## src/rtl/multicycle_pkg.sv

```systemverilog
// Shared definitions for the multicycle RV32I control path.
// Holds the controller state enum, the supported opcodes and the encodings
// of the datapath mux selects. Imported by the controller, the immediate
// source decoder and the testbench.
package multicycle_pkg;

  typedef enum logic [3:0] {
    FETCH,
    DECODE,
    MEMADR,
    MEMREAD,
    MEMWB,
    MEMWRITE,
    EXECR,
    EXECI,
    ALUWB,
    BEQ,
    JAL,
    TRAP
  } state_t;

  localparam logic [6:0] OP_LW  = 7'b0000011;
  localparam logic [6:0] OP_SW  = 7'b0100011;
  localparam logic [6:0] OP_R   = 7'b0110011;
  localparam logic [6:0] OP_I   = 7'b0010011;
  localparam logic [6:0] OP_BEQ = 7'b1100011;
  localparam logic [6:0] OP_JAL = 7'b1101111;

  localparam logic [1:0] RES_ALUOUT    = 2'b00;
  localparam logic [1:0] RES_DATA      = 2'b01;
  localparam logic [1:0] RES_ALURESULT = 2'b10;

  localparam logic [1:0] SRCA_PC    = 2'b00;
  localparam logic [1:0] SRCA_OLDPC = 2'b01;
  localparam logic [1:0] SRCA_RS1   = 2'b10;

  localparam logic [1:0] SRCB_RS2  = 2'b00;
  localparam logic [1:0] SRCB_IMM  = 2'b01;
  localparam logic [1:0] SRCB_FOUR = 2'b10;

  localparam logic [1:0] ALUOP_ADD   = 2'b00;
  localparam logic [1:0] ALUOP_SUB   = 2'b01;
  localparam logic [1:0] ALUOP_FUNCT = 2'b10;

  localparam logic [1:0] IMM_I = 2'b00;
  localparam logic [1:0] IMM_S = 2'b01;
  localparam logic [1:0] IMM_B = 2'b10;
  localparam logic [1:0] IMM_J = 2'b11;

endpackage

```

## src/rtl/multicycle_controller_if.sv

```systemverilog
// Memory handshake between the multicycle controller and the unified
// instruction/data memory.
//   mem_req   : controller requests an access this cycle
//   mem_ready : memory completes the current access this cycle
//   AdrSrc    : address select, 0 = PC, 1 = ALUOut
//   MemWrite  : the requested access is a write
interface multicycle_controller_if;
  logic mem_req;
  logic mem_ready;
  logic AdrSrc;
  logic MemWrite;

  modport master (output mem_req, output AdrSrc, output MemWrite, input mem_ready);
  modport slave  (input mem_req, input AdrSrc, input MemWrite, output mem_ready);
endinterface

```

## src/rtl/imm_src_dec.sv

```systemverilog
// Immediate format select decoded purely from the opcode.
// Shared between the single-cycle and multicycle control paths.
//   op     : instruction opcode
//   ImmSrc : 00 I-type, 01 S-type, 10 B-type, 11 J-type
module imm_src_dec
  import multicycle_pkg::*;
(
  input  logic [6:0] op,
  output logic [1:0] ImmSrc
);

  // Unsupported opcodes fall back to the I-type format; the controller traps
  // on them anyway, so the value only has to be defined.
  always_comb begin
    ImmSrc = IMM_I;
    case (op)
      OP_SW:   ImmSrc = IMM_S;
      OP_BEQ:  ImmSrc = IMM_B;
      OP_JAL:  ImmSrc = IMM_J;
      default: ImmSrc = IMM_I;
    endcase
  end

endmodule

```

## src/rtl/multicycle_controller.sv

```systemverilog
// Control FSM for the multicycle RV32I datapath (lw, sw, R-type, I-type ALU,
// beq, jal). One shared ALU and one unified memory are sequenced over several
// cycles per instruction.
//   clk, reset      : rising-edge clock, asynchronous active-low reset
//   op, Zero        : opcode from the instruction register, ALU zero flag
//   mem             : memory handshake (mem_req/mem_ready/AdrSrc/MemWrite)
//   IRWrite..ImmSrc : datapath strobes and mux selects
//   illegal_instr   : set once an unsupported opcode has been decoded
//   instr_retired   : one-cycle pulse when an instruction completes
//   retired_count   : wrapping count of completed instructions
module multicycle_controller
  import multicycle_pkg::*;
#(
  parameter int RETIRE_W = 32
) (
  input  logic                  clk,
  input  logic                  reset,
  input  logic [6:0]            op,
  input  logic                  Zero,
  multicycle_controller_if.master mem,
  output logic                  IRWrite,
  output logic                  PCWrite,
  output logic                  RegWrite,
  output logic [1:0]            ResultSrc,
  output logic [1:0]            ALUSrcA,
  output logic [1:0]            ALUSrcB,
  output logic [1:0]            ALUOp,
  output logic [1:0]            ImmSrc,
  output logic                  illegal_instr,
  output logic                  instr_retired,
  output logic [RETIRE_W-1:0]   retired_count
);

  state_t state;
  state_t next_state;
  logic   mem_req_raw;
  logic   mem_write_raw;
  logic   ir_write_raw;
  logic   reg_write_raw;
  logic   pc_update;
  logic   branch;
  logic   retire_raw;

  imm_src_dec u_imm_src_dec (
    .op     (op),
    .ImmSrc (ImmSrc)
  );

  // Per-state decode. Everything defaults to 0; each state only lists what it
  // drives. The memory-waiting states hold themselves until mem_ready.
  always_comb begin
    next_state    = state;
    mem_req_raw   = 1'b0;
    mem_write_raw = 1'b0;
    ir_write_raw  = 1'b0;
    reg_write_raw = 1'b0;
    pc_update     = 1'b0;
    branch        = 1'b0;
    retire_raw    = 1'b0;
    mem.AdrSrc    = 1'b0;
    ResultSrc     = RES_ALUOUT;
    ALUSrcA       = SRCA_PC;
    ALUSrcB       = SRCB_RS2;
    ALUOp         = ALUOP_ADD;
    case (state)
      FETCH: begin
        mem_req_raw  = 1'b1;
        ALUSrcB      = SRCB_FOUR;
        ResultSrc    = RES_ALURESULT;
        // IR load and PC+4 only on the cycle the fetch completes, so the PC
        // advances exactly once however long the memory stalls.
        ir_write_raw = mem.mem_ready;
        pc_update    = mem.mem_ready;
        if (mem.mem_ready) next_state = DECODE;
      end
      DECODE: begin
        ALUSrcA = SRCA_OLDPC;
        ALUSrcB = SRCB_IMM;
        case (op)
          OP_LW, OP_SW: next_state = MEMADR;
          OP_R:         next_state = EXECR;
          OP_I:         next_state = EXECI;
          OP_BEQ:       next_state = BEQ;
          OP_JAL:       next_state = JAL;
          default:      next_state = TRAP;
        endcase
      end
      MEMADR: begin
        ALUSrcA    = SRCA_RS1;
        ALUSrcB    = SRCB_IMM;
        next_state = (op == OP_LW) ? MEMREAD : MEMWRITE;
      end
      MEMREAD: begin
        mem_req_raw = 1'b1;
        mem.AdrSrc  = 1'b1;
        if (mem.mem_ready) next_state = MEMWB;
      end
      MEMWB: begin
        ResultSrc     = RES_DATA;
        reg_write_raw = 1'b1;
        retire_raw    = 1'b1;
        next_state    = FETCH;
      end
      MEMWRITE: begin
        mem_req_raw   = 1'b1;
        mem.AdrSrc    = 1'b1;
        mem_write_raw = 1'b1;
        if (mem.mem_ready) begin
          retire_raw = 1'b1;
          next_state = FETCH;
        end
      end
      EXECR: begin
        ALUSrcA    = SRCA_RS1;
        ALUOp      = ALUOP_FUNCT;
        next_state = ALUWB;
      end
      EXECI: begin
        ALUSrcA    = SRCA_RS1;
        ALUSrcB    = SRCB_IMM;
        ALUOp      = ALUOP_FUNCT;
        next_state = ALUWB;
      end
      ALUWB: begin
        ResultSrc     = RES_ALUOUT;
        reg_write_raw = 1'b1;
        retire_raw    = 1'b1;
        next_state    = FETCH;
      end
      BEQ: begin
        ALUSrcA    = SRCA_RS1;
        ALUOp      = ALUOP_SUB;
        branch     = 1'b1;
        retire_raw = 1'b1;
        next_state = FETCH;
      end
      JAL: begin
        // ALUOut still holds the jump target from DECODE; this cycle computes
        // OldPC+4 for the link register written in ALUWB.
        ALUSrcA    = SRCA_OLDPC;
        ALUSrcB    = SRCB_FOUR;
        pc_update  = 1'b1;
        next_state = ALUWB;
      end
      TRAP: begin
        next_state = TRAP;
      end
      default: begin
        next_state = FETCH;
      end
    endcase
  end

  // Strobes are masked while reset is held so nothing in the datapath moves
  // even though the state register already reads FETCH.
  always_comb begin
    mem.mem_req   = mem_req_raw & reset;
    mem.MemWrite  = mem_write_raw & reset;
    IRWrite       = ir_write_raw & reset;
    RegWrite      = reg_write_raw & reset;
    PCWrite       = (pc_update | (branch & Zero)) & reset;
    instr_retired = retire_raw & reset;
    illegal_instr = (state == TRAP);
  end

  // State register and retirement counter. TRAP is absorbing, so the illegal
  // flag derived from it stays set until reset.
  always_ff @(posedge clk or negedge reset) begin
    if (!reset) begin
      state         <= FETCH;
      retired_count <= '0;
    end else begin
      state <= next_state;
      if (retire_raw) retired_count <= retired_count + RETIRE_W'(1);
    end
  end

endmodule

```

## src/flat_wrapper.sv

```systemverilog
// flat-port wrapper written by rule: the top's interface ports become plain ports
module multicycle_controller_flat import multicycle_pkg::*;
#(
  parameter int RETIRE_W = 32
)
  (clk, reset, op, Zero, IRWrite, PCWrite, RegWrite, ResultSrc, ALUSrcA, ALUSrcB, ALUOp, ImmSrc, illegal_instr, instr_retired, retired_count, mem_mem_req, mem_AdrSrc, mem_MemWrite, mem_mem_ready);
  multicycle_controller_if mem_i ();
  input  logic clk;
  input  logic reset;
  input  logic [6:0] op;
  input  logic Zero;
  output logic IRWrite;
  output logic PCWrite;
  output logic RegWrite;
  output logic [1:0] ResultSrc;
  output logic [1:0] ALUSrcA;
  output logic [1:0] ALUSrcB;
  output logic [1:0] ALUOp;
  output logic [1:0] ImmSrc;
  output logic illegal_instr;
  output logic instr_retired;
  output logic [RETIRE_W-1:0] retired_count;
  output wire logic [$bits(mem_i.mem_req)-1:0] mem_mem_req;
  output wire logic [$bits(mem_i.AdrSrc)-1:0] mem_AdrSrc;
  output wire logic [$bits(mem_i.MemWrite)-1:0] mem_MemWrite;
  input wire logic [$bits(mem_i.mem_ready)-1:0] mem_mem_ready;
  assign mem_mem_req = mem_i.mem_req;
  assign mem_AdrSrc = mem_i.AdrSrc;
  assign mem_MemWrite = mem_i.MemWrite;
  assign mem_i.mem_ready = mem_mem_ready;
  multicycle_controller #(.RETIRE_W(RETIRE_W)) u_core (.clk(clk), .reset(reset), .op(op), .Zero(Zero), .mem(mem_i), .IRWrite(IRWrite), .PCWrite(PCWrite), .RegWrite(RegWrite), .ResultSrc(ResultSrc), .ALUSrcA(ALUSrcA), .ALUSrcB(ALUSrcB), .ALUOp(ALUOp), .ImmSrc(ImmSrc), .illegal_instr(illegal_instr), .instr_retired(instr_retired), .retired_count(retired_count));
endmodule
```

## config.mk

```make
export PLATFORM = ihp-sg13g2
export DESIGN_NAME = multicycle_controller_flat
export DESIGN_NICKNAME = d
export VERILOG_FILES = /design/src/rtl/multicycle_pkg.sv /design/src/rtl/multicycle_controller_if.sv /design/src/rtl/imm_src_dec.sv /design/src/rtl/multicycle_controller.sv /design/src/flat_wrapper.sv
export SDC_FILE = /design/constraint.sdc
export NUM_CORES = 1
export LEC_CHECK = 0
export BUFFER_PORTS_ARGS = -buffer_cell sg13g2_buf_1
export CORE_MARGIN = 20
export CORE_UTILIZATION = 30
export DETAILED_ROUTE_END_ITERATION = 6
export GPL_TIMING_DRIVEN = 0
export PLACE_DENSITY = 0.49
export SYNTH_ARGS = -nofsm -noshare
export SYNTH_HDL_FRONTEND = slang
export SYNTH_HIERARCHICAL = 1
export SYNTH_SLANG_ARGS = --single-unit
```

## constraint.sdc

```tcl
create_clock -name clk -period 1 [get_ports clk]
set_input_delay 0.05 -clock clk [delete_from_list [all_inputs] [get_ports clk]]
set_output_delay 0.05 -clock clk [all_outputs]
set_load 0.02 [all_outputs]
```

### Word level (Yosys, flattened, before mapping)

Index checks and enable logic that the tools add are counted.

| cells by class | value |
|---|---|
| reductions and logical operators | 13 |
| add/subtract/negate cells | 1 |
| multiplexer cells | 20 |
| bitwise logic cells | 8 |
| equal/unequal tests | 20 |

Operators by type and width:

| cell | count |
|---|---|
| 32-bit by 1-bit adder with 32-bit output (second input constant) | 1 |
| 4-bit case mux with 7 select lines | 1 |
| 4-bit case mux with 5 select lines | 1 |
| 4-bit by 3-bit equality test with 1-bit output (second input constant) | 4 |
| 4-bit equality test (second input constant) | 4 |
| 2-bit case mux with 2 select lines | 4 |
| 7-bit by 6-bit equality test with 1-bit output (second input constant) | 2 |
| 7-bit equality test (second input constant) | 2 |
| 4-bit 2-to-1 mux | 3 |
| 2-bit OR reduction | 6 |
| 3-bit OR reduction | 4 |
| 4-bit by 2-bit equality test with 1-bit output (second input constant) | 2 |
| 1-bit AND | 7 |
| 7-bit by 2-bit equality test with 1-bit output (second input constant) | 1 |
| 7-bit by 5-bit equality test with 1-bit output (second input constant) | 1 |
| 1-bit 2-to-1 mux | 7 |
| 2-bit != test (second input constant) | 3 |
| 2-bit case mux with 3 select lines | 1 |
| 4-bit by 1-bit equality test with 1-bit output (second input constant) | 1 |
| 4-bit zero test | 1 |
| 1-bit case mux with 2 select lines | 2 |
| 4-bit OR reduction | 1 |
| 3-bit 2-to-1 mux | 1 |
| 3-bit AND reduction | 1 |
| 1-bit bitwise OR | 1 |

| word-level totals | value |
|---|---|
| flip-flop bits (word level) | 36 |
| output and inout port bits | 50 |
| word-level logic and storage cells | 64 |
| input bits | 11 |

### Longest topological paths before layout

| depth | value |
|---|---|
| depth after elaboration | 5 |
| depth in mapped cells | 7 |

### Hierarchy

The synthesis kept the hierarchy.

Modules (own cells, without submodules):

| module | area each (µm²) | instances | sequential area each (µm²) | cells each |
|---|---|---|---|---|
| multicycle_controller | 3663.2 | 1 | 1763.6 | 220 |
| imm_src_dec | 78.0 | 1 | 0.0 | 8 |

### Worst setup path before layout

Ideal clock, no wire load.

| timing path | value |
|---|---|
| path kind | register to register |
| from | register u_core.retired_count[7] |
| to | register u_core.retired_count[31] |
| period minus slack after synthesis | 1201 ps |
| setup slack | -201 ps |
| cell stages (with the launch flop) | 7 |
| required time | 875 ps |
| arrival | 1076 ps |
| path through | dfrbpq_1 > nand4_1 > nor4_1 > nand3b_1 > buf_4 > nor4_2 > xor2_1 |

| on the way | value |
|---|---|
| longest elaborated chain between the ends | 1 |

RTL lines:

| item | RTL line | source |
|---|---|---|
| start: declaration | multicycle_controller.sv:31 | `output logic [RETIRE_W-1:0] retired_count` |
| start signal: assignment | multicycle_controller.sv:174 | `if (retire_raw) retired_count <= retired_count + RETIRE_W'(1);` |
| 32-bit by 1-bit adder with 32-bit output | multicycle_controller.sv:174 |  |

No other way between the ends.
A chain may end at the register's enable or synchronous reset.

### Worst setup path in the final report

| timing path | value |
|---|---|
| from | register u_core.state[3] |
| to | register u_core.retired_count[15] |

| on the way | value |
|---|---|
| longest elaborated chain between the ends | 3 |

RTL lines:

| item | RTL line | source |
|---|---|---|
| start: declaration | multicycle_controller.sv:34 | `state_t state;` |
| start signal: assignment | multicycle_controller.sv:173 | `state <= next_state;` |
| 4-bit by 3-bit equality test with 1-bit output / 4-bit equality test (equally long branches) | multicycle_controller.sv:65 | `case (state)` |
| 3-bit OR reduction (no line) | - |  |
| 1-bit case mux with 2 select lines (*) | multicycle_controller.sv:65 |  |

Every way passes the cells marked *; elsewhere a longest branch is shown, timed or not.

==> run summary <==
* finished with violations — result of the run
* setup timing — failing checks
* 0 — remaining design rule violation count
* 0 — count of pins over their slew limit
* 152 µm — height of the die
* built — clock tree from TritonCTS
* 126% — ratio of final minimum period to clock period
* 23000 µm² — area of the die
* 146 — Iter 0 DRT Violations
* 3740 µm² — post-synthesis instance area
* flop — CP Capture Type
* 90.7% — headroom to the max-slew limit
* reg2reg — startpoint-to-endpoint class of the critical path
* 228 — count of mapped cells out of synthesis
* 152 µm — die extent in x
* 5.35% — overall routing resource usage
* 36 — number of synthesized register bits
* 9 — number of buffers created by CTS
* 0 — number of antenna violations at the first check in global routing
* 60 — IO Port Bufs
* 0.555 — Placer Congestion
* 0 — post-cts hold buffer count
* 4 — first-pass iteration count of the detailed router
* 2149 — vias in the first global route
* 0.23 ns — clock latency reported for the late side of the worst-skew pair
* 793 MHz — Highest Clock Rate
* 3 — level count of the clock H-tree
* 2099 — count of vias placed by the detailed router
* 41 — number of setup violations in the final report
* 55.1% — area growth from synthesis to layout
* -0.261 ns — final worst setup slack
* 0 — final-report hold violation count
* 0 — number of max-fanout violations in the final report
* 9350 µm — total length of routed wires
* 1.36 ns — endpoint arrival time on the critical path
* 0.05 ns — clock-pin slew on the worst setup and hold paths
* 16.4 µm² — Synth Area per Inst
* 34.8% — proportion of layout cells with a drive suffix above 1
* 416 nW — static leakage power
* 931 nW/µm² — total power density per cell area
* 8680 µV — peak supply drop
* 0.00637 ns — largest clock skew in the final design
* 239 — Post-Syn Nets
* 385 — number of non-filler instances in the completed layout
* 302 — cell count after placement
* 0.0929 ns — Worst Hold Margin
* 0.233 ns — measured slew at the worst slew-check pin
* sg13g2_buf_4 — buffer type at the clock tree root
* 28 — row count
* 31.7% — initial standard-cell utilization of the core
* 2 — clock tree buffer depth
* 0 — antenna cells
* 0 — post-route ant nets
* 4 — largest driver fanout on the critical path
* sg13g2_dfrbpq_1 — Main synth FF type
* yes — RSZ-0062 raised after global routing
* 36 — sinks on the clock net
* 11800 µm² — Std-Cell Core Area
* -0.488 ns — post-place setup slack
* 5.45 — detailed-route vias per instance
* 5 — Yosys Warn Count
* 9 — largest net degree at the start of global routing
* 14000 µm — global-route wire length before repair
* in2async — Min-Delay Path Class
* 0 — tap cell count
* 47.1% — sequential element share of the synthesized area
* flop — nature of the critical path startpoint
* 1.26 ns — crit path time final
* -5.52 ns — summed negative setup slack over all endpoints
* 24.3 µm — DR WL/cell
* 32 — number of library cell types mapped by synthesis
* 0 — Max-Cap Viols
* 6220 µm — placed wire-length estimate
* 1.10 ns — required time at the worst-slack endpoint
* 391 — number of nets in the finished design
* 61 — count of pins on the block boundary
* 0 — Overflow after GRT
[critical path, cell delays in order (launching register included)]
cell	delay, ns
sg13g2_dfrbpq_1	0.19
sg13g2_buf_8	0.08
sg13g2_nor2b_2	0.12
sg13g2_a21oi_2	0.06
sg13g2_buf_2	0.10
sg13g2_nor4_2	0.12
sg13g2_buf_2	0.13
sg13g2_buf_2	0.08
sg13g2_buf_8	0.07
sg13g2_nand3_1	0.08
sg13g2_xnor2_1	0.11
[kinds of logic after synthesis]
logic type / after synthesis / synth area share [%]
AND/OR/NAND/NOR: 121 / 30.9
flip-flops: 36 / 47.1
XOR/XNOR: 33 / 12.8
AO/OA/AOI/OAI: 19 / 5.19
buffers and inverters: 19 / 3.93
[cell usage after synthesis (3+ instances only)]
library cell	count	area, µm²
sg13g2_dfrbpq_1	36	1760
sg13g2_xnor2_1	20	290
sg13g2_nand2_1	19	138
sg13g2_nand3_1	15	136
sg13g2_nor2_1	14	102
sg13g2_xor2_1	13	189
sg13g2_and2_1	12	109
sg13g2_nor3_1	11	99.8
sg13g2_inv_1	10	54.4
sg13g2_nand4_1	9	98.0
sg13g2_nor2b_1	9	81.6
sg13g2_a21oi_1	8	72.6
sg13g2_nand2b_1	7	63.5
sg13g2_and3_1	6	76.2
sg13g2_o21ai_1	5	45.4
sg13g2_buf_1	4	29.0
sg13g2_nor4_1	4	43.5
sg13g2_nor3_2	3	49.0
sg13g2_or2_1	3	27.2
[flip-flops by register name, indices dropped and copies added, names as in the netlist]
signal                flops
u_core/retired_count     32
u_core/state              4
[layer usage]
metal / track usage (%) / wire length (µm) / up-vias / part of all wire [%]
Metal1: - / - / 1120 / -
Metal2: 13.2 / 4880 / 943 / 52
Metal3: 8.61 / 4240 / 36 / 45
Metal4: 0.138 / 233 / 0 / 2.5
Metal5: 0 / 0 / - / 0
[what timing repair did]
item / CTS / global route
pin swaps: 25 / 28
gates resized for setup: 87 / 43
endpoints found under the setup margin: 50 / 47
endpoints found under the hold margin: 0 / 0
setup buffers: 51 / 26
[layout by cell type, fill, tap and decap left out, types with 11 or more instances in the layout]
cell type / instances
sg13g2_nand3_1: 15
sg13g2_and2_1: 11
sg13g2_nand2_1: 15
sg13g2_nor3_2: 11
sg13g2_buf_1: 99
sg13g2_buf_4: 11
sg13g2_dfrbpq_2: 24
sg13g2_buf_2: 24
sg13g2_buf_8: 20
sg13g2_xor2_1: 13
sg13g2_inv_1: 12
sg13g2_dfrbpq_1: 12
sg13g2_xnor2_1: 20
[path summary, 6_finish.rpt]
path / from / endpoint / slack (ns) / cells after the start
hold reg to reg: u_core/retired_count[25] / u_core/retired_count[25] / 0.28 / 1
setup reg to reg: u_core/state[3] / u_core/retired_count[15] / -0.26 / 10
hold / removal: reset / u_core/retired_count[8] / 0.09 / 1
min in group clk: op[4] / u_core/state[2] / 0.10 / 3
setup / recovery: u_core/state[3] / u_core/retired_count[15] / -0.26 / 10
max in group asynchronous: reset / u_core/retired_count[16] / 0.34 / 3
[power breakdown]
part	switching, W	internal, W
combinational	0.00108	0.00131
sequential	0.0000880	0.00219
clock	0.000356	0.000375
total	0.00153	0.00387
[area by class of cell]
cell class                      instances  area, µm²
Clock buffer                           12        152
Inverter                               11       65.3
Buffer                                  5        138
Multi-Input combinational cell        173       2020
Sequential cell                        36       1810
Clock inverter                          4       21.8
Fill cell                             706       5980
Timing Repair Buffer                  144       1590
[per-stage QoR]
stage / total power (W) / cell area, µm² / util, %
finish: 0.00540 / 5800 / 49.2
global route: 0.00564 / 5800 / 49.2
CTS: 0.00491 / 5370 / 45.6
detailed placement: 0.00353 / 4340 / 36.8
global placement: 0.00350 / 4240 / 36.0
floorplan: 0.00312 / 3800 / -
Note: power is estimated with default switching activity, not from simulation.
